## config.mk

```make
export PLATFORM = ihp-sg13g2
export DESIGN_NAME = icache
export DESIGN_NICKNAME = d
export VERILOG_FILES = /design/src/rtl/icache_pkg.sv /design/src/rtl/icache_frames.sv /design/src/rtl/icache.sv
export SDC_FILE = /design/constraint.sdc
export NUM_CORES = 1
export LEC_CHECK = 0
export BUFFER_PORTS_ARGS = -buffer_cell sg13g2_buf_2
export CORE_MARGIN = 20
export CORE_UTILIZATION = 44
export DETAILED_ROUTE_END_ITERATION = 6
export PLACE_DENSITY = 0.65
export SYNTH_ARGS = -nofsm -noshare
export SYNTH_HDL_FRONTEND = slang
export SYNTH_HIERARCHICAL = 1
export SYNTH_SLANG_ARGS = --single-unit
```

## constraint.sdc

```tcl
create_clock -name CLK -period 2.02 [get_ports CLK]
set_input_delay 0.202 -clock CLK [delete_from_list [all_inputs] [get_ports CLK]]
set_output_delay 0.202 -clock CLK [all_outputs]
set_load 0.1 [all_outputs]
```

## src/rtl/icache_pkg.sv

```systemverilog
// Shared types and constants for the instruction cache.
// Provides the word type, the default set count, the address overlay
// {tag, idx, bytoff} for the default geometry and the FSM state encoding.
package icache_pkg;

    localparam int unsigned WORD_W       = 32;
    localparam int unsigned ICACHE_NSETS = 16;
    localparam int unsigned ICACHE_IDX_W = $clog2(ICACHE_NSETS);
    localparam int unsigned ICACHE_TAG_W = WORD_W - 2 - ICACHE_IDX_W;

    typedef logic [WORD_W-1:0] word_t;

    // Overlay of a fetch address for the default geometry.
    typedef struct packed {
        logic [ICACHE_TAG_W-1:0] tag;
        logic [ICACHE_IDX_W-1:0] idx;
        logic [1:0]              bytoff;
    } icachef_t;

    typedef enum logic [0:0] {
        IDLE = 1'b0,
        MISS = 1'b1
    } icache_state_t;

endpackage

```

## src/rtl/icache_frames.sv

```systemverilog
// Valid/tag/data storage for the direct-mapped instruction cache.
// Ports: CLK, RST (sync, active-high), flush (invalidate all),
//        we/widx/wtag/wdata (single write port),
//        ridx -> rvalid/rtag/rdata (combinational read).
module icache_frames
    import icache_pkg::*;
#(
    parameter int unsigned NSETS = ICACHE_NSETS,
    localparam int unsigned IDX_W = $clog2(NSETS),
    localparam int unsigned TAG_W = WORD_W - 2 - IDX_W
) (
    input  logic             CLK,
    input  logic             RST,
    input  logic             flush,
    input  logic             we,
    input  logic [IDX_W-1:0] widx,
    input  logic [TAG_W-1:0] wtag,
    input  word_t            wdata,
    input  logic [IDX_W-1:0] ridx,
    output logic             rvalid,
    output logic [TAG_W-1:0] rtag,
    output word_t            rdata
);

    logic [NSETS-1:0] valid_q, valid_d;
    logic [TAG_W-1:0] tag_q  [NSETS];
    logic [TAG_W-1:0] tag_d  [NSETS];
    word_t            data_q [NSETS];
    word_t            data_d [NSETS];

    // Flush beats a same-cycle write: the line is left invalid.
    always_comb begin
        valid_d = valid_q;
        tag_d   = tag_q;
        data_d  = data_q;
        if (flush) begin
            valid_d = '0;
        end else if (we) begin
            valid_d[widx] = 1'b1;
            tag_d[widx]   = wtag;
            data_d[widx]  = wdata;
        end
    end

    always_ff @(posedge CLK) begin
        if (RST) valid_q <= '0;
        else     valid_q <= valid_d;
    end

    // Tag/data need no reset; they are qualified by valid.
    always_ff @(posedge CLK) begin
        tag_q  <= tag_d;
        data_q <= data_d;
    end

    assign rvalid = valid_q[ridx];
    assign rtag   = tag_q[ridx];
    assign rdata  = data_q[ridx];

endmodule

```

## src/rtl/icache.sv

```systemverilog
// Direct-mapped, read-only instruction cache.
// Datapath side: imemREN/imemaddr in, ihit/imemload out (same-cycle hit).
// Memory side:   iREN/iaddr out, iwait/iload in (fill handshake).
// Control:       CLK, RST (sync, active-high), flush (invalidate all).
module icache
    import icache_pkg::*;
#(
    parameter int unsigned NSETS = ICACHE_NSETS
) (
    input  logic  CLK,
    input  logic  RST,
    input  logic  imemREN,
    input  word_t imemaddr,
    output logic  ihit,
    output word_t imemload,
    input  logic  flush,
    output logic  iREN,
    output word_t iaddr,
    input  logic  iwait,
    input  word_t iload
);

    localparam int unsigned IDX_W = $clog2(NSETS);
    localparam int unsigned TAG_W = WORD_W - 2 - IDX_W;

    icache_state_t state_q, state_d;
    word_t         miss_addr_q, miss_addr_d;
    logic          fill_we;
    logic          rvalid;
    logic [TAG_W-1:0] rtag;
    word_t         rdata;
    logic          hit_c;
    logic          unused_bytoff;

    assign unused_bytoff = ^imemaddr[1:0];

    icache_frames #(.NSETS(NSETS)) u_frames (
        .CLK    (CLK),
        .RST    (RST),
        .flush  (flush),
        .we     (fill_we),
        .widx   (miss_addr_q[IDX_W+1:2]),
        .wtag   (miss_addr_q[WORD_W-1:IDX_W+2]),
        .wdata  (iload),
        .ridx   (imemaddr[IDX_W+1:2]),
        .rvalid (rvalid),
        .rtag   (rtag),
        .rdata  (rdata)
    );

    assign hit_c = imemREN && rvalid && (rtag == imemaddr[WORD_W-1:IDX_W+2]);

    // Next state and outputs; hits only ever reported from IDLE.
    always_comb begin
        state_d     = state_q;
        miss_addr_d = miss_addr_q;
        fill_we     = 1'b0;
        ihit        = 1'b0;
        imemload    = '0;
        iREN        = 1'b0;
        iaddr       = '0;
        case (state_q)
            IDLE: begin
                ihit     = hit_c;
                imemload = hit_c ? rdata : '0;
                if (!flush && imemREN && !hit_c) begin
                    miss_addr_d = {imemaddr[WORD_W-1:2], 2'b00};
                    state_d     = MISS;
                end
            end
            MISS: begin
                iREN  = 1'b1;
                iaddr = miss_addr_q;
                if (flush) begin
                    state_d = IDLE;
                end else if (!iwait) begin
                    fill_we = 1'b1;
                    state_d = IDLE;
                end
            end
            default: state_d = IDLE;
        endcase
    end

    always_ff @(posedge CLK) begin
        if (RST) begin
            state_q     <= IDLE;
            miss_addr_q <= '0;
        end else begin
            state_q     <= state_d;
            miss_addr_q <= miss_addr_d;
        end
    end

endmodule

```

## ihp-sg13g2_excerpts/config.mk

```make
# From ihp-sg13g2/config.mk (excerpt)
# A value set with ?= is a default, which the design's own settings replace.
export DONT_USE_CELLS += \
sg13g2_lgcp_1 \
sg13g2_sighold \
sg13g2_slgcp_1 \
sg13g2_dfrbp_2
export IO_PLACER_V ?= Metal2
export IO_PLACER_H ?= Metal3
export CORE_MARGIN ?= 17.5
export PLACE_DENSITY ?= 0.65
export MIN_ROUTING_LAYER    ?= Metal2
export MAX_ROUTING_LAYER    ?= Metal5
```

## ihp-sg13g2_excerpts/tech.lef

```lef
# From ihp-sg13g2/lef/sg13g2_tech.lef (excerpt)
LAYER Metal1
  TYPE ROUTING ;
  DIRECTION HORIZONTAL ;
  PITCH 0.42 ;
  WIDTH 0.16 ;
END Metal1
LAYER Metal2
  TYPE ROUTING ;
  DIRECTION VERTICAL ;
  PITCH 0.48 ;
  WIDTH 0.20 ;
END Metal2
LAYER Metal3
  TYPE ROUTING ;
  DIRECTION HORIZONTAL ;
  PITCH 0.42 ;
  WIDTH 0.20 ;
END Metal3
LAYER Metal4
  TYPE ROUTING ;
  DIRECTION VERTICAL ;
  PITCH 0.48 ;
  WIDTH 0.20 ;
END Metal4
LAYER Metal5
  TYPE ROUTING ;
  DIRECTION HORIZONTAL ;
  PITCH 0.42 ;
  WIDTH 0.20 ;
END Metal5
# From ihp-sg13g2/lef/sg13g2_stdcell.lef (excerpt)
SITE CoreSite
  CLASS CORE ;
  SIZE 0.48 BY 3.78 ;
END CoreSite
```

## ihp-sg13g2_excerpts/setRC.tcl

```tcl
# From ihp-sg13g2/setRC.tcl (excerpt)
# Resistance in kohm and capacitance in pF, per um of wire. Final timing uses extracted values instead.
set_layer_rc -layer Metal2 -resistance 2.53519E-03 -capacitance 1.69121E-04
set_layer_rc -layer Metal3 -resistance 1.54329E-03 -capacitance 1.82832E-04
set_layer_rc -layer Metal4 -resistance 6.31424E-04 -capacitance 1.66454E-04
set_layer_rc -layer Metal5 -resistance 6.84051E-04 -capacitance 8.57431E-05
set_wire_rc -signal -resistance 2.07259E-03 -capacitance 1.73072E-04
set_wire_rc -clock -resistance 2.48603E-03 -capacitance 1.44812E-04
```

## ihp-sg13g2_excerpts/cells.lib

```liberty
/* An excerpt, not the whole library; the values are those that the flow read. Cells: for some kinds
   of gate, the type with the most instances after synthesis (run 1). Some cells of the worst setup
   path after synthesis (run 1) are included. Some of that path's arcs have their delay table, with
   only the index points near the path's slews and loads. Where several tables fit an arc's edges,
   the slowest sets its delay; tables that set no delay on this path are left out. Further tables
   are examples, with their first few index points only. Everything else is left out. */
/* ihp-sg13g2/lib/sg13g2_stdcell_typ_1p20V_25C.lib */
library (sg13g2_stdcell_typ_1p20V_25C) {
  delay_model : table_lookup;
  capacitive_load_unit (1,pf);
  leakage_power_unit : "1pW";
  time_unit : "1ns";
  voltage_unit : "1V";
  input_threshold_pct_fall : 50;
  input_threshold_pct_rise : 50;
  nom_temperature : 25;
  nom_voltage : 1.2;
  output_threshold_pct_fall : 50;
  output_threshold_pct_rise : 50;
  slew_lower_threshold_pct_fall : 20;
  slew_lower_threshold_pct_rise : 20;
  slew_upper_threshold_pct_fall : 80;
  slew_upper_threshold_pct_rise : 80;
  operating_conditions (sg13g2_stdcell_typ_1p20V_25C) {
    process : 1;
    temperature : 25;
    voltage : 1.2;
  }
  power_lut_template (POWER_7x7ds1) {
    variable_1 : input_transition_time;
    variable_2 : total_output_net_capacitance;
  }
  lu_table_template (TIMING_DELAY_7x7ds1) {
    variable_1 : input_net_transition;
    variable_2 : total_output_net_capacitance;
  }
  power_lut_template (passive_POWER_7x1ds1) {
    variable_1 : input_transition_time;
  }
  cell (sg13g2_a22oi_1) {
    area : 10.8486;
    cell_leakage_power : 138.865;
    pin (Y) {
      direction : "output";
      function : "!((A1*A2)+(B1*B2))";
      timing () {
        related_pin : "B1";
        timing_sense : negative_unate;
        timing_type : combinational;
        when : "(A1 * !A2)";
        cell_rise (TIMING_DELAY_7x7ds1) {
          index_1 ("0.0186, 0.0966");
          index_2 ("0.001, 0.0234");
          values ( \
            "0.0570122, 0.189285", \
            "0.0875936, 0.225227" \
          );
        }
      }
    }
    pin (A1) {
      direction : "input";
      capacitance : 0.00310361;
    }
    pin (A2) {
      direction : "input";
      capacitance : 0.00309569;
    }
    pin (B1) {
      direction : "input";
      capacitance : 0.00303787;
    }
    pin (B2) {
      direction : "input";
      capacitance : 0.00301539;
    }
  }
  cell (sg13g2_and2_1) {
    area : 9.072;
    pin (X) {
      direction : "output";
      function : "(A*B)";
      timing () {
        related_pin : "B";
        timing_sense : positive_unate;
        timing_type : combinational;
        cell_rise (TIMING_DELAY_7x7ds1) {
          index_1 ("0.0186, 0.0966");
          index_2 ("0.0648, 0.108");
          values ( \
            "0.254913, 0.374553", \
            "0.286705, 0.406499" \
          );
        }
      }
    }
    pin (A) {
      direction : "input";
      capacitance : 0.00254256;
    }
    pin (B) {
      direction : "input";
      capacitance : 0.00253612;
    }
  }
  cell (sg13g2_buf_1) {
    area : 7.2576;
    cell_leakage_power : 110.317;
    pin (X) {
      direction : "output";
      function : "A";
    }
    pin (A) {
      direction : "input";
      capacitance : 0.00226339;
    }
  }
  cell (sg13g2_buf_8) {
    area : 23.5872;
    pin (X) {
      direction : "output";
      function : "A";
      timing () {
        related_pin : "A";
        timing_sense : positive_unate;
        timing_type : combinational;
        cell_rise (TIMING_DELAY_7x7ds1) {
          index_1 ("0.0186, 0.0966, 0.174");
          index_2 ("0.001, 0.1872");
          values ( \
            "0.0558704, 0.128711", \
            "0.0936785, 0.167695", \
            "0.118276, 0.194256" \
          );
        }
      }
    }
    pin (A) {
      direction : "input";
      capacitance : 0.00856578;
    }
  }
  cell (sg13g2_dfrbpq_1) {
    area : 48.9888;
    cell_leakage_power : 510.516;
    pin (Q) {
      direction : "output";
      function : "IQ";
    }
    pin (CLK) {
      direction : "input";
      capacitance : 0.00276968;
      internal_power () {
        rise_power (passive_POWER_7x1ds1) {
          index_1 ("0.0186, 0.0966");
          values ( \
            "0.0110468, 0.0106605" \
          );
        }
      }
    }
    pin (D) {
      direction : "input";
      capacitance : 0.00141962;
    }
    pin (RESET_B) {
      direction : "input";
      capacitance : 0.00508666;
    }
    ff (IQ,IQN) {
      clear : "RESET_B'";
      clocked_on : "CLK";
      next_state : "D";
    }
  }
  cell (sg13g2_mux2_1) {
    area : 18.144;
    cell_leakage_power : 246.339;
    pin (X) {
      direction : "output";
      function : "(!S*A0)+(S*A1)";
      internal_power () {
        related_pin : "S";
        rise_power (POWER_7x7ds1) {
          index_1 ("0.0186, 0.0966");
          index_2 ("0.001, 0.0234");
          values ( \
            "0.00907677, 0.00945737", \
            "0.00898543, 0.00934673" \
          );
        }
      }
    }
    pin (A0) {
      direction : "input";
      capacitance : 0.00278055;
    }
    pin (A1) {
      direction : "input";
      capacitance : 0.00288461;
    }
    pin (S) {
      direction : "input";
      capacitance : 0.00505031;
    }
  }
  cell (sg13g2_mux4_1) {
    area : 38.1024;
    pin (X) {
      direction : "output";
      function : "(A0*(!S0*!S1))+(A1*(S0*!S1))+(A2*(!S0*S1))+(A3*(S0*S1))";
      timing () {
        related_pin : "S0";
        timing_sense : negative_unate;
        timing_type : combinational;
        when : "(A2 * !A3 * S1)";
        cell_fall (TIMING_DELAY_7x7ds1) {
          index_1 ("0.0966, 0.174");
          index_2 ("0.001, 0.0234, 0.039");
          values ( \
            "0.234428, 0.315231, 0.355565", \
            "0.259685, 0.3404, 0.380296" \
          );
        }
      }
    }
    pin (A0) {
      direction : "input";
      capacitance : 0.0027824;
    }
    pin (A1) {
      direction : "input";
      capacitance : 0.00275974;
    }
    pin (A2) {
      direction : "input";
      capacitance : 0.00278105;
    }
    pin (A3) {
      direction : "input";
      capacitance : 0.00284281;
    }
    pin (S0) {
      direction : "input";
      capacitance : 0.00824878;
    }
    pin (S1) {
      direction : "input";
      capacitance : 0.00501805;
    }
  }
  cell (sg13g2_nand4_1) {
    area : 10.8864;
    pin (Y) {
      direction : "output";
      function : "!(A*B*C*D)";
      timing () {
        related_pin : "B";
        timing_sense : negative_unate;
        timing_type : combinational;
        cell_fall (TIMING_DELAY_7x7ds1) {
          index_1 ("0.0966, 0.174, 0.3294");
          index_2 ("0.001, 0.0234, 0.039");
          values ( \
            "0.0971045, 0.281225, 0.404159", \
            "0.115536, 0.311595, 0.435433", \
            "0.142168, 0.366828, 0.495835" \
          );
        }
      }
    }
    pin (A) {
      direction : "input";
      capacitance : 0.00287103;
    }
    pin (B) {
      direction : "input";
      capacitance : 0.00301034;
    }
    pin (C) {
      direction : "input";
      capacitance : 0.00302907;
    }
    pin (D) {
      direction : "input";
      capacitance : 0.00299934;
    }
  }
  cell (sg13g2_nor4_1) {
    area : 10.8864;
    pin (Y) {
      direction : "output";
      function : "!(A+B+C+D)";
      timing () {
        related_pin : "A";
        timing_sense : negative_unate;
        timing_type : combinational;
        cell_rise (TIMING_DELAY_7x7ds1) {
          index_1 ("0.0186, 0.0966");
          index_2 ("0.001, 0.0234, 0.039");
          values ( \
            "0.11587, 0.382602, 0.56597", \
            "0.141161, 0.408673, 0.592505" \
          );
        }
      }
    }
    pin (A) {
      direction : "input";
      capacitance : 0.00298675;
    }
    pin (B) {
      direction : "input";
      capacitance : 0.003003;
    }
    pin (C) {
      direction : "input";
      capacitance : 0.00297233;
    }
    pin (D) {
      direction : "input";
      capacitance : 0.00283259;
    }
  }
  cell (sg13g2_xnor2_1) {
    area : 14.5152;
    pin (Y) {
      direction : "output";
      function : "!(A^B)";
      timing () {
        related_pin : "B";
        timing_sense : non_unate;
        timing_type : combinational;
        cell_rise (TIMING_DELAY_7x7ds1) {
          index_1 ("0.0186, 0.0966, 0.174");
          index_2 ("0.001, 0.0234");
          values ( \
            "0.04714, 0.18021", \
            "0.0754391, 0.216223", \
            "0.0931871, 0.250497" \
          );
        }
      }
    }
    pin (A) {
      direction : "input";
      capacitance : 0.00562179;
    }
    pin (B) {
      direction : "input";
      capacitance : 0.00508831;
    }
  }
}
```

## Cells and area after synthesis (run 1), for the excerpt's cell types

Cells by type:

| cell | number | area of all instances (um^2) |
|---|---|---|
| dfrbpq_1 | 975 | 47764.1 |
| mux2_1 | 958 | 17382.0 |
| mux4_1 | 236 | 8992.2 |
| buf_1 | 157 | 1139.4 |
| a22oi_1 | 118 | 1280.1 |
| and2_1 | 72 | 653.2 |
| buf_8 | 59 | 1391.6 |
| xnor2_1 | 18 | 261.3 |
| nand4_1 | 7 | 76.2 |
| nor4_1 | 2 | 21.8 |
| other types (24) | 348 | 3842.9 |
| all cells | 2950 | 82804.8 |

## Worst setup path after synthesis (run 1), arc by arc

No wires, ideal clock.

- Path kind: input to output
- Input arrival: 0.2020 ns

Arc by arc:

| cell | arc | edge in and out | input slew (ns) | output load (pF) | cell delay (ns) |
|---|---|---|---|---|---|
| buf_8 | A -> X | rise -> rise | 0.0000 | 0.0172 | 0.0532 |
| buf_4 | A -> X | rise -> rise | 0.0213 | 0.0744 | 0.1323 |
| buf_4 | A -> X | rise -> rise | 0.0888 | 0.0983 | 0.1884 |
| mux4_1 | S0 -> X | rise -> fall | 0.1121 | 0.0029 | 0.2463 |
| a22oi_1 | B1 -> Y | fall -> rise | 0.0387 | 0.0029 | 0.0764 |
| nand2_1 | A -> Y | rise -> fall | 0.0694 | 0.0051 | 0.0643 |
| xnor2_1 | B -> Y | fall -> rise | 0.0499 | 0.0031 | 0.0714 |
| nand4_1 | D -> Y | rise -> fall | 0.0611 | 0.0030 | 0.1132 |
| nor4_1 | A -> Y | fall -> rise | 0.0738 | 0.0031 | 0.1589 |
| nand4_1 | B -> Y | rise -> fall | 0.1202 | 0.0084 | 0.1644 |
| nor2_2 | B -> Y | fall -> rise | 0.1360 | 0.0339 | 0.1805 |
| buf_8 | A -> X | rise -> rise | 0.1672 | 0.1233 | 0.1659 |
| and2_1 | B -> X | rise -> rise | 0.0772 | 0.1000 | 0.3764 |

- Data arrival time: 2.1936 ns
- Data required time: 1.8180 ns
- Slack: -0.3756 ns

==> impl_metrics.tcl, run 1 <==
set metrics [dict create \
    synth_area_leaders "dfrbpq_1 58%, mux2_1 21%, mux4_1 11%, buf_8 1.7%, a22oi_1 1.5%" \
    worst_slew_pin_slew_ns 0.4585 \
    setup_violations 64 \
    tapCellCount 0 \
    vias 26030 \
    synth.cells.most_frequent "975 x dfrbpq_1, 958 x mux2_1, 236 x mux4_1, 157 x buf_1, 118 x a22oi_1" \
    status "complete, but fails checks" \
    synth_largest_area_cell "dfrbpq_1" \
    viasPerCell 5.767 \
    ios 135 \
    area_growth_syn_to_layout_pct 24.06 \
    first_iter_violations 928 \
    powerDensity_nw_per_um2 465.8 \
    diodes 0 \
    relSlewSlack 0.8172 \
    synth.distinct_cells 34 \
    finalCritPeriodShare 1.317 \
    synth-seq-cells 975 \
    r2r_start "u_frames/tag_q[379]" \
    holdCritStartpoint "imemaddr[14]" \
    start_util 0.4434 \
    skew_ns 0.009397 \
    grtUsageTotal 0.08950 \
    insertion_delay_ns 0.41 \
    fin_crit_ns 2.660 \
    synth_flop_cell "dfrbpq_1" \
    die_area_um2 224500 \
    cts_sinks 975 \
    cts_inserted_buffers 171 \
    placeableCoreArea_um2 186800 \
    end_kind "output pin" \
    antenna_found_initial 0 \
    nNetsFinal 4578 \
    hold_class "input port to flip-flop" \
    drv_fanout 1 \
    numPortBuffers 130 \
    wl_per_cell_um 34.69 \
    rsz0062_at_grt "true" \
    grt_pass1_wl_mm 231.7 \
    grt_pass1_vias 29320 \
    slew_viol_final 0 \
    vdd_drop_max_mv 14.47 \
    firstDrtPassIters 4 \
    cap_violations 0 \
    drc 0 \
    dpl.hpwl_mm 115.1 \
    num_rows 114 \
    cp.required_ns 1.82 \
    htreeDepth 5 \
    cts_root_buf "buf_16" \
    yosys_warnings 4 \
    synthCells 2950 \
    leakage_nw 6071 \
    layout-drive-gt1-share 0.1207 \
    path_class "input port to output pin" \
    postRouteAntennaNets 0 \
    final_cell_area_um2 102700 \
    synth_area_per_cell_um2 28.07 \
    whs_ns 0.09047 \
    cts_tree "done" \
    setup_slack_ns -0.6403 \
    post_dp_cell_area_um2 93830 \
    clockBufferDepth 4 \
    gp_congestion 0.4773 \
    fmax_ghz 0.3759 \
    final_util 0.5500 \
    synth_area_um2 82810 \
    crit_start "imemaddr[4]" \
    start_kind "input port" \
    die_h_um 473.8 \
    ys_seq_area_frac 0.5768 \
    die_w_um 473.8 \
    worst-endpoint-arrival_ns 2.46 \
    r2r_slack_ns -0.57 \
    wl_mm 156.6 \
    path_max_fanout 8 \
    hold_viol 0 \
    grt_max_degree 17 \
    yosysTopAreaCellShare 0.5768 \
    synth.most_common_cell "dfrbpq_1" \
    gr-total-overflow 0 \
    clk_pin_slew_ns 0.02 \
    violations "max-fanout violations, negative setup slack" \
]
sequential cells by signal, indices dropped and copies added, names as in the netlist:
signal            count
state_q               1
u_frames/data_q     512
miss_addr_q          30
u_frames/tag_q      416
u_frames/valid_q     16
final timing paths:
path / to / cells after the start
worst max-delay path: imemload[20] / 17
worst min-delay path: miss_addr_q[14] / 3
worst max register to register: miss_addr_q[17] / 20
worst min register to register: u_frames/valid_q[12] / 2
routing by layer:
metal | track usage | wire, um | vias to the layer above
Metal5 | 0 | 0 | -
Metal2 | 0.1967 | 77810 | 11940
Metal1 | - | - | 13970
Metal4 | 0.00005563 | 751 | 0
Metal3 | 0.1636 | 78040 | 127
placed cells by master, fill, tap and decap left out, types with 7 or more instances in the layout:
cell type,synthesis,routed
nor2b_1,64,64
dfrbpq_1,975,974
o21ai_1,9,9
buf_16,9,226
buf_2,45,179
nand2b_1,7,7
a22oi_1,118,118
nor3_2,7,7
inv_1,15,16
and2_2,0,32
buf_8,59,57
nand3_1,10,10
a21oi_1,9,8
dlygate4sd3_1,0,39
tiehi,2,975
nor2_1,8,7
nand4_1,7,7
mux2_1,958,958
xnor2_1,18,18
buf_4,76,30
and2_1,72,40
mux4_1,236,236
buf_1,157,404
nand2_1,59,58
metrics by stage:
stage | TNS, ns | total power [mW] | cells | worst slack [ns]
2_1_floorplan | -1.482 | 28.62 | 3924 | -0.08638
3_3_place_gp | -37.03 | 29.09 | 4285 | -0.6901
3_5_place_dp | -59.33 | 29.11 | 4286 | -1.051
4_1_cts | -35.92 | 47.95 | 4514 | -0.6585
5_1_grt | -47.58 | 48.88 | 4514 | -0.8353
6_report | -38.99 | 47.86 | 4514 | -0.6403
kinds of logic (layout without fill, tap and decap cells):
group | Yosys count | count (layout) | share of synthesized area
XOR/XNOR | 23 | 23 | 0.004032
multiplexers | 1194 | 1194 | 0.3185
other | 3 | 977 | 0.0002629
flip-flops | 975 | 975 | 0.5768
buffers and inverters | 361 | 951 | 0.05474
AO/OA/AOI/OAI | 136 | 136 | 0.01743
AND/OR/NAND/NOR | 258 | 258 | 0.02820
power by group:
part	internal, mW	switching, mW
sequential	26.8	0.191
combinational	1.09	0.925
clock	12.7	6.11
worst max-delay path, cell delays in order:
cell,delay [ns]
buf_4,0.10
buf_8,0.08
buf_8,0.09
buf_1,0.10
buf_8,0.11
mux4_1,0.23
a22oi_1,0.12
nand2_1,0.09
xnor2_1,0.10
nand4_1,0.24
nor2_2,0.16
nand4_1,0.22
nor2_2,0.14
buf_16,0.13
buf_4,0.11
and2_2,0.12
buf_16,0.09
cell type report:
cell class                      instances  area, um^2
Clock buffer                          177        8029
Clock inverter                          1       5.443
Fill cell                            9224       84050
Inverter                               15       81.65
Multi-Input combinational cell       1611       30560
Sequential cell                       975       47770
Tie cell                              977        7091
Timing Repair Buffer                  758        9195
timing repair:
item                                    in CTS  in global routing
hold endpoints to repair                    73                  1
pin swaps                                   11                  9
endpoints found under the setup margin      64                 64
hold buffers                                38                  1
setup buffers                               19                 87
gates resized for setup                     21                  2
Note: power is estimated with default switching activity, not from simulation.
==> inputs of run 2 (changes only) <==
--- a/config.mk
+++ b/config.mk
@@ -9,7 +9,7 @@
 export CORE_MARGIN = 20
 export CORE_UTILIZATION = 44
 export DETAILED_ROUTE_END_ITERATION = 6
-export PLACE_DENSITY = 0.65
+export PLACE_DENSITY = 0.63
 export SYNTH_ARGS = -nofsm -noshare
 export SYNTH_HDL_FRONTEND = slang
 export SYNTH_HIERARCHICAL = 1
==> run 2 against run 1 <==
Compared with the run above:
- the run still ends with max-fanout violations, negative setup slack unresolved
- register-to-register slack better by 0.56 ns
- clock power hardly changed
- worst setup slack better by 0.047 ns
- worst hold slack better by 0.0042 ns
- cell count is 1.9% higher
- clock skew is 0.00057 ns lower
- first-iteration DRC count is 2.7% higher
- critical path depth is 1 lower
==> impl_metrics.tcl, run 2 (synthesis gave the netlist of run 1 again) <==
set metrics [dict create \
    hold_viol 0 \
    end_kind "output pin" \
    pre_cts_slack_ns -0.8241 \
    drc 0 \
    grt_pass1_vias 29650 \
    reg.largest.list "u_frames/data_q (512), u_frames/tag_q (416), miss_addr_q (30)" \
    cts_sinks 975 \
    hold_class "input port to flip-flop" \
    gr-total-overflow 0 \
    layout_commonest_cell "tiehi" \
    fin_crit_ns 2.614 \
    htreeDepth 5 \
    hold_depth 3 \
    area_growth_syn_to_layout_pct 24.76 \
    nNetsFinal 4664 \
    start_util 0.4434 \
    layout-drive-gt1-share 0.1248 \
    relSlewSlack 0.8214 \
    leakage_nw 6025 \
    powerDensity_nw_per_um2 463.0 \
    holdPathEnd "miss_addr_q[7]" \
    diodes 0 \
    skew_ns 0.008826 \
    dpl.hpwl_mm 115.7 \
    die_h_um 473.8 \
    r2r_start "u_frames/tag_q[7]" \
    grt_max_degree 17 \
    wl_mm 157.4 \
    r2r_slack_ns -0.01 \
    finalCritPeriodShare 1.294 \
    largest_register_ffs 512 \
    slew_viol_final 0 \
    grtUsageTotal 0.09015 \
    timing.rr.end "miss_addr_q[5]" \
    rsz0062_at_grt "true" \
    violations "max-fanout violations, negative setup slack" \
    insertion_delay_ns 0.40 \
    gp_congestion 0.4800 \
    clockBufferDepth 4 \
    cp.required_ns 1.82 \
    path_max_fanout 8 \
    die_area_um2 224500 \
    power.total_mw 47.84 \
    final_util 0.5531 \
    status "complete, but fails checks" \
    ff2ff_path_depth 13 \
    num_rows 114 \
    cts_inserted_buffers 171 \
    ios 135 \
    fmax_ghz 0.3826 \
    holdCritStartpoint "imemaddr[7]" \
    antenna_found_initial 0 \
    cap_violations 0 \
    clk_pin_slew_ns 0.02 \
    cts_tree "done" \
    drv_fanout 1 \
    vdd_drop_max_mv 13.28 \
    numPortBuffers 130 \
    setup_violations 62 \
    setup_slack_ns -0.5935 \
    layout_common_cells "975 x tiehi, 974 x dfrbpq_1, 958 x mux2_1" \
    viasPerCell 5.718 \
    first_iter_violations 953 \
    placeableCoreArea_um2 186800 \
    tapCellCount 0 \
    worst_slew_pin_slew_ns 0.4479 \
    die_w_um 473.8 \
    grt_pass1_wl_mm 233.6 \
    firstDrtPassIters 5 \
    vias 26300 \
    max_flop_register "u_frames/data_q" \
    start_kind "input port" \
    wl_per_cell_um 34.21 \
    worst-endpoint-arrival_ns 2.41 \
    cts_root_buf "buf_16" \
    path_class "input port to output pin" \
    postRouteAntennaNets 0 \
]
## run 2: worst max path at each step
stage	from	end	cells after the start
after detailed placement	imemaddr[4]	imemload[1]	16
final	imemaddr[4]	imemload[0]	16
after global routing	u_frames/tag_q[7]	imemload[15]	13
after floorplan	imemaddr[4]	imemload[22]	13
after global placement	imemaddr[4]	imemload[1]	16
after CTS	u_frames/tag_q[7]	imemload[26]	13
## run 2: report_power, final
group / switching, mW / internal (mW)
sequential: 0.189 / 26.8
clock: 6.12 / 12.7
combinational: 0.915 / 1.07
## run 2: final cells by class
class | count | area (um^2)
tie cells | 977 | 7091
inverters | 15 | 81.65
clock buffers | 177 | 8029
fillers | 9261 | 83460
clock inverters | 1 | 5.443
flip-flops and latches | 975 | 47770
repair buffers | 844 | 9756
multi-input cells | 1611 | 30590
## run 2: metal layers
layer | routed length [um] | track usage
Metal2 | 77830 | 0.1967
Metal3 | 78930 | 0.1659
Metal4 | 623 | 0
Metal5 | 0 | 0
## run 2: worst max-delay path, cell delays in order
cell and delay, ns:
buf_2 0.16, buf_8 0.14, buf_1 0.10, mux4_1 0.23, a22oi_1 0.12, nand2_2 0.11
xnor2_1 0.14, nand4_1 0.18, buf_2 0.13, nor2_2 0.11, nand4_1 0.17, nor2_2 0.17
buf_16 0.15, buf_8 0.09, and2_2 0.12, buf_16 0.09
## run 2: per-stage QoR
step	setup TNS (ns)	hold slack [ns]	instance area [um^2]	std cells
finish	-19.83	0.09463	103300	4600
floorplan	-1.482	0.2613	90630	3924
global route	-26.83	0.02398	103300	4600
detailed placement	-44.07	0.2795	94510	4383
global placement	-46.16	0.2767	94510	4383
CTS	-23.24	0.01415	103300	4600
## run 2: repair_timing
action                     in CTS  in global routing
gates resized for setup        14                  8
setup endpoints to repair      64                 64
gates cloned                    0                  0
hold endpoints to repair       75                  0
pin swaps                      10                 14
setup buffers                   4                  0
hold buffers                   36                  0
==> inputs of run 3 (changes only) <==
--- a/config.mk
+++ b/config.mk
@@ -5,6 +5,7 @@
 export SDC_FILE = /design/constraint.sdc
 export NUM_CORES = 1
 export LEC_CHECK = 0
+export ABC_AREA = 1
 export BUFFER_PORTS_ARGS = -buffer_cell sg13g2_buf_2
 export CORE_MARGIN = 20
 export CORE_UTILIZATION = 44
==> run 3 against run 2 <==
Compared with the run above:
- the flow still finishes with violations (max-fanout violations, negative setup slack)
- final area is 8.8% higher
- worst setup slack improved by 0.072 ns
- combinational power up 36%
- die area is 14% higher
- sequential share of layout area is 3.7 points lower
- global-route usage grew 1.2 points
- synthesized cell count rose by 100%
- clock power barely moved
- synthesized area increased by 15%
- register-to-register slack gained 0.17 ns
==> impl_metrics.tcl, run 3 <==
set metrics [dict create \
    status "complete, but fails checks" \
    violations "max-fanout violations, negative setup slack" \
    clockBufferDepth 4 \
    drc 0 \
    start_kind "input port" \
    cts_sinks 975 \
    first_iter_violations 2195 \
    synthCells 6035 \
    slowest_delay_ns 0.27 \
    ios 135 \
    diodes 0 \
    synth.cells.most_frequent "1547 x nand2_1, 975 x dfrbpq_1, 929 x o21ai_1, 701 x nand3_1, 398 x inv_1" \
    powerDensity_nw_per_um2 431.8 \
    grt_max_degree 17 \
    vdd_drop_max_mv 56.44 \
    synth-seq-cells 975 \
    max_flop_register "u_frames/data_q" \
    hold_viol 0 \
    dpl.hpwl_mm 158.8 \
    cp.required_ns 1.82 \
    synth_flop_cell "dfrbpq_1" \
    grtUsageTotal 0.1020 \
    pwr-share-seq 0.553 \
    path_class "input port to output pin" \
    antenna_found_initial 1 \
    cap_violations 0 \
    postRouteAntennaNets 0 \
    rsz0062_at_grt "true" \
    insertion_delay_ns 0.42 \
    drv_fanout 1 \
    placeableCoreArea_um2 214500 \
    leakage_nw 7027 \
    wl_mm 208.0 \
    synth_largest_area_cell "dfrbpq_1" \
    viasPerCell 5.591 \
    clk_pin_slew_ns 0.02 \
    gp_congestion 0.4789 \
    layout_commonest_cell "nand2_1" \
    die_h_um 505.7 \
    synth_area_per_cell_um2 15.81 \
    hold_class "input port to flip-flop" \
    layout_common_cells "1523 x nand2_1, 975 x tiehi, 966 x dfrbpq_1" \
    synth.most_common_cell "nand2_1" \
    numPortBuffers 130 \
    grt_pass1_vias 43040 \
    critPathBufInv 8 \
    pwr-share-clk 0.391 \
    worst_slew_pin_slew_ns 0.3539 \
    whs_ns 0.09062 \
    yosysTopAreaCellShare 0.5005 \
    cp_common_cell "buf_8" \
    setup_slack_ns -0.5217 \
    tapCellCount 0 \
    synth_area_um2 95440 \
    synth_area_leaders "dfrbpq_1 50%, nand2_1 12%, o21ai_1 8.8%, nand3_1 6.7%, buf_8 5.6%" \
    worstPathCellList "buf_8 -> buf_4 -> buf_2 -> buf_1 -> nor2_1 -> nand3b_1 -> nand3_1 -> nand3_1 -> nand2_2 -> buf_8 -> xnor2_1 -> nand4_1 -> nand2b_1 -> nor2b_1 -> nand3_1 -> buf_8 -> buf_8 -> nor2b_2 -> buf_16" \
    relSlewSlack 0.8589 \
    largest_register_ffs 512 \
    cts_root_buf "buf_16" \
    fmax_ghz 0.3934 \
    gr-total-overflow 0 \
    ys_seq_area_frac 0.5005 \
    stdcell_count 7782 \
    slowest_stage "nand3_1" \
    area_growth_syn_to_layout_pct 17.77 \
    grt_pass1_wl_mm 311.0 \
    synth.distinct_cells 32 \
    path_max_fanout 8 \
    nNetsFinal 7846 \
    reg.largest.list "u_frames/data_q (512), u_frames/tag_q (416), miss_addr_q (30)" \
    swShare 0.1663 \
    yosys_warnings 4 \
    htreeDepth 5 \
    layout-drive-gt1-share 0.1079 \
    worst-endpoint-arrival_ns 2.34 \
    cts_tree "done" \
    cts_inserted_buffers 171 \
    critical-path-top-delay-family "simple AND/OR/NAND/NOR gates" \
    end_kind "output pin" \
    firstDrtPassIters 5 \
    skew_ns 0.01154 \
    die_w_um 505.7 \
    cellInternalPower_mw 40.46 \
    setup_violations 33 \
    die_area_um2 255800 \
    wl_per_cell_um 26.73 \
    num_rows 122 \
    pwr-share-comb 0.055 \
    start_util 0.4449 \
    vias 43510 \
    switching_power_mw 8.071 \
    fin_crit_ns 2.542 \
    slew_viol_final 0 \
    placed_cells 7575 \
    final_util 0.5240 \
    finalCritPeriodShare 1.258 \
]
## run 3: cell families after synthesis
| kind of cell | Yosys count | synth area share |
|---|---|---|
| simple gates | 3113 | 0.2704 |
| compound gates | 1010 | 0.09601 |
| flops | 975 | 0.5005 |
| buf+inv | 924 | 0.1313 |
| xor+xnor | 10 | 0.001521 |
| other cells | 3 | 0.0002281 |
## run 3: repair_timing
action / CTS / global route
resized for setup: 56 / 15
hold buffers: 23 / 0
setup endpoints to repair: 38 / 205
setup buffers: 6 / 2
endpoints found under the hold margin: 39 / 0
pin swaps: 22 / 6
## run 3: routing by layer
metal	share of wire	wire length [um]	vias to the layer above	track usage
Metal1	-	-	22660	-
Metal2	0.52	108200	19870	0.2471
Metal3	0.44	92390	979	0.1672
Metal5	0.00026	55	-	0
Metal4	0.035	7366	6	0.001092
## run 3: final timing paths
path / start / to / slack [ns] / depth (start not counted)
min: iload[24] / u_frames/data_q[152] / 0.09 / 3
max reg2reg: state_q / u_frames/data_q[83] / 0.16 / 9
min reg2reg: u_frames/data_q[202] / u_frames/data_q[202] / 0.28 / 2
max: imemaddr[4] / imemload[9] / -0.52 / 19
## run 3: metrics by stage
| step | instance area [um^2] | worst slack (ns) | setup TNS [ns] | total power [mW] |
|---|---|---|---|---|
| floorplan | 102900 | -0.2100 | -0.8486 | 28.87 |
| global placement | 103600 | -0.8278 | -36.85 | 29.62 |
| detailed placement | 103700 | -0.8975 | -40.74 | 29.65 |
| CTS | 112400 | -0.5858 | -18.67 | 48.59 |
| global route | 112400 | -0.7491 | -23.78 | 49.66 |
| finish | 112400 | -0.5217 | -16.63 | 48.53 |
## run 3: layout make-up
cell class,instances,area (um^2)
multi-input cells,4133,35300
fillers,12160,102100
clock inverters,1,5.443
repair buffers,1115,11960
clock buffers,177,8029
tie cells,977,7091
inverters,404,2239
flip-flops and latches,975,47780
## run 3: worst min-delay path, stage by stage
cell	delay, ns
buf_2	0.08
inv_1	0.10
o21ai_1	0.08
## run 3: power by group through the flow
stage	registers, mW	clock network (mW)	logic, mW
floorplan	27.0	0	1.87
global placement	27.1	0	2.57
detailed placement	27.1	0	2.59
CTS	26.9	19.1	2.66
global route	26.9	19.8	2.99
finish	26.9	19.0	2.69
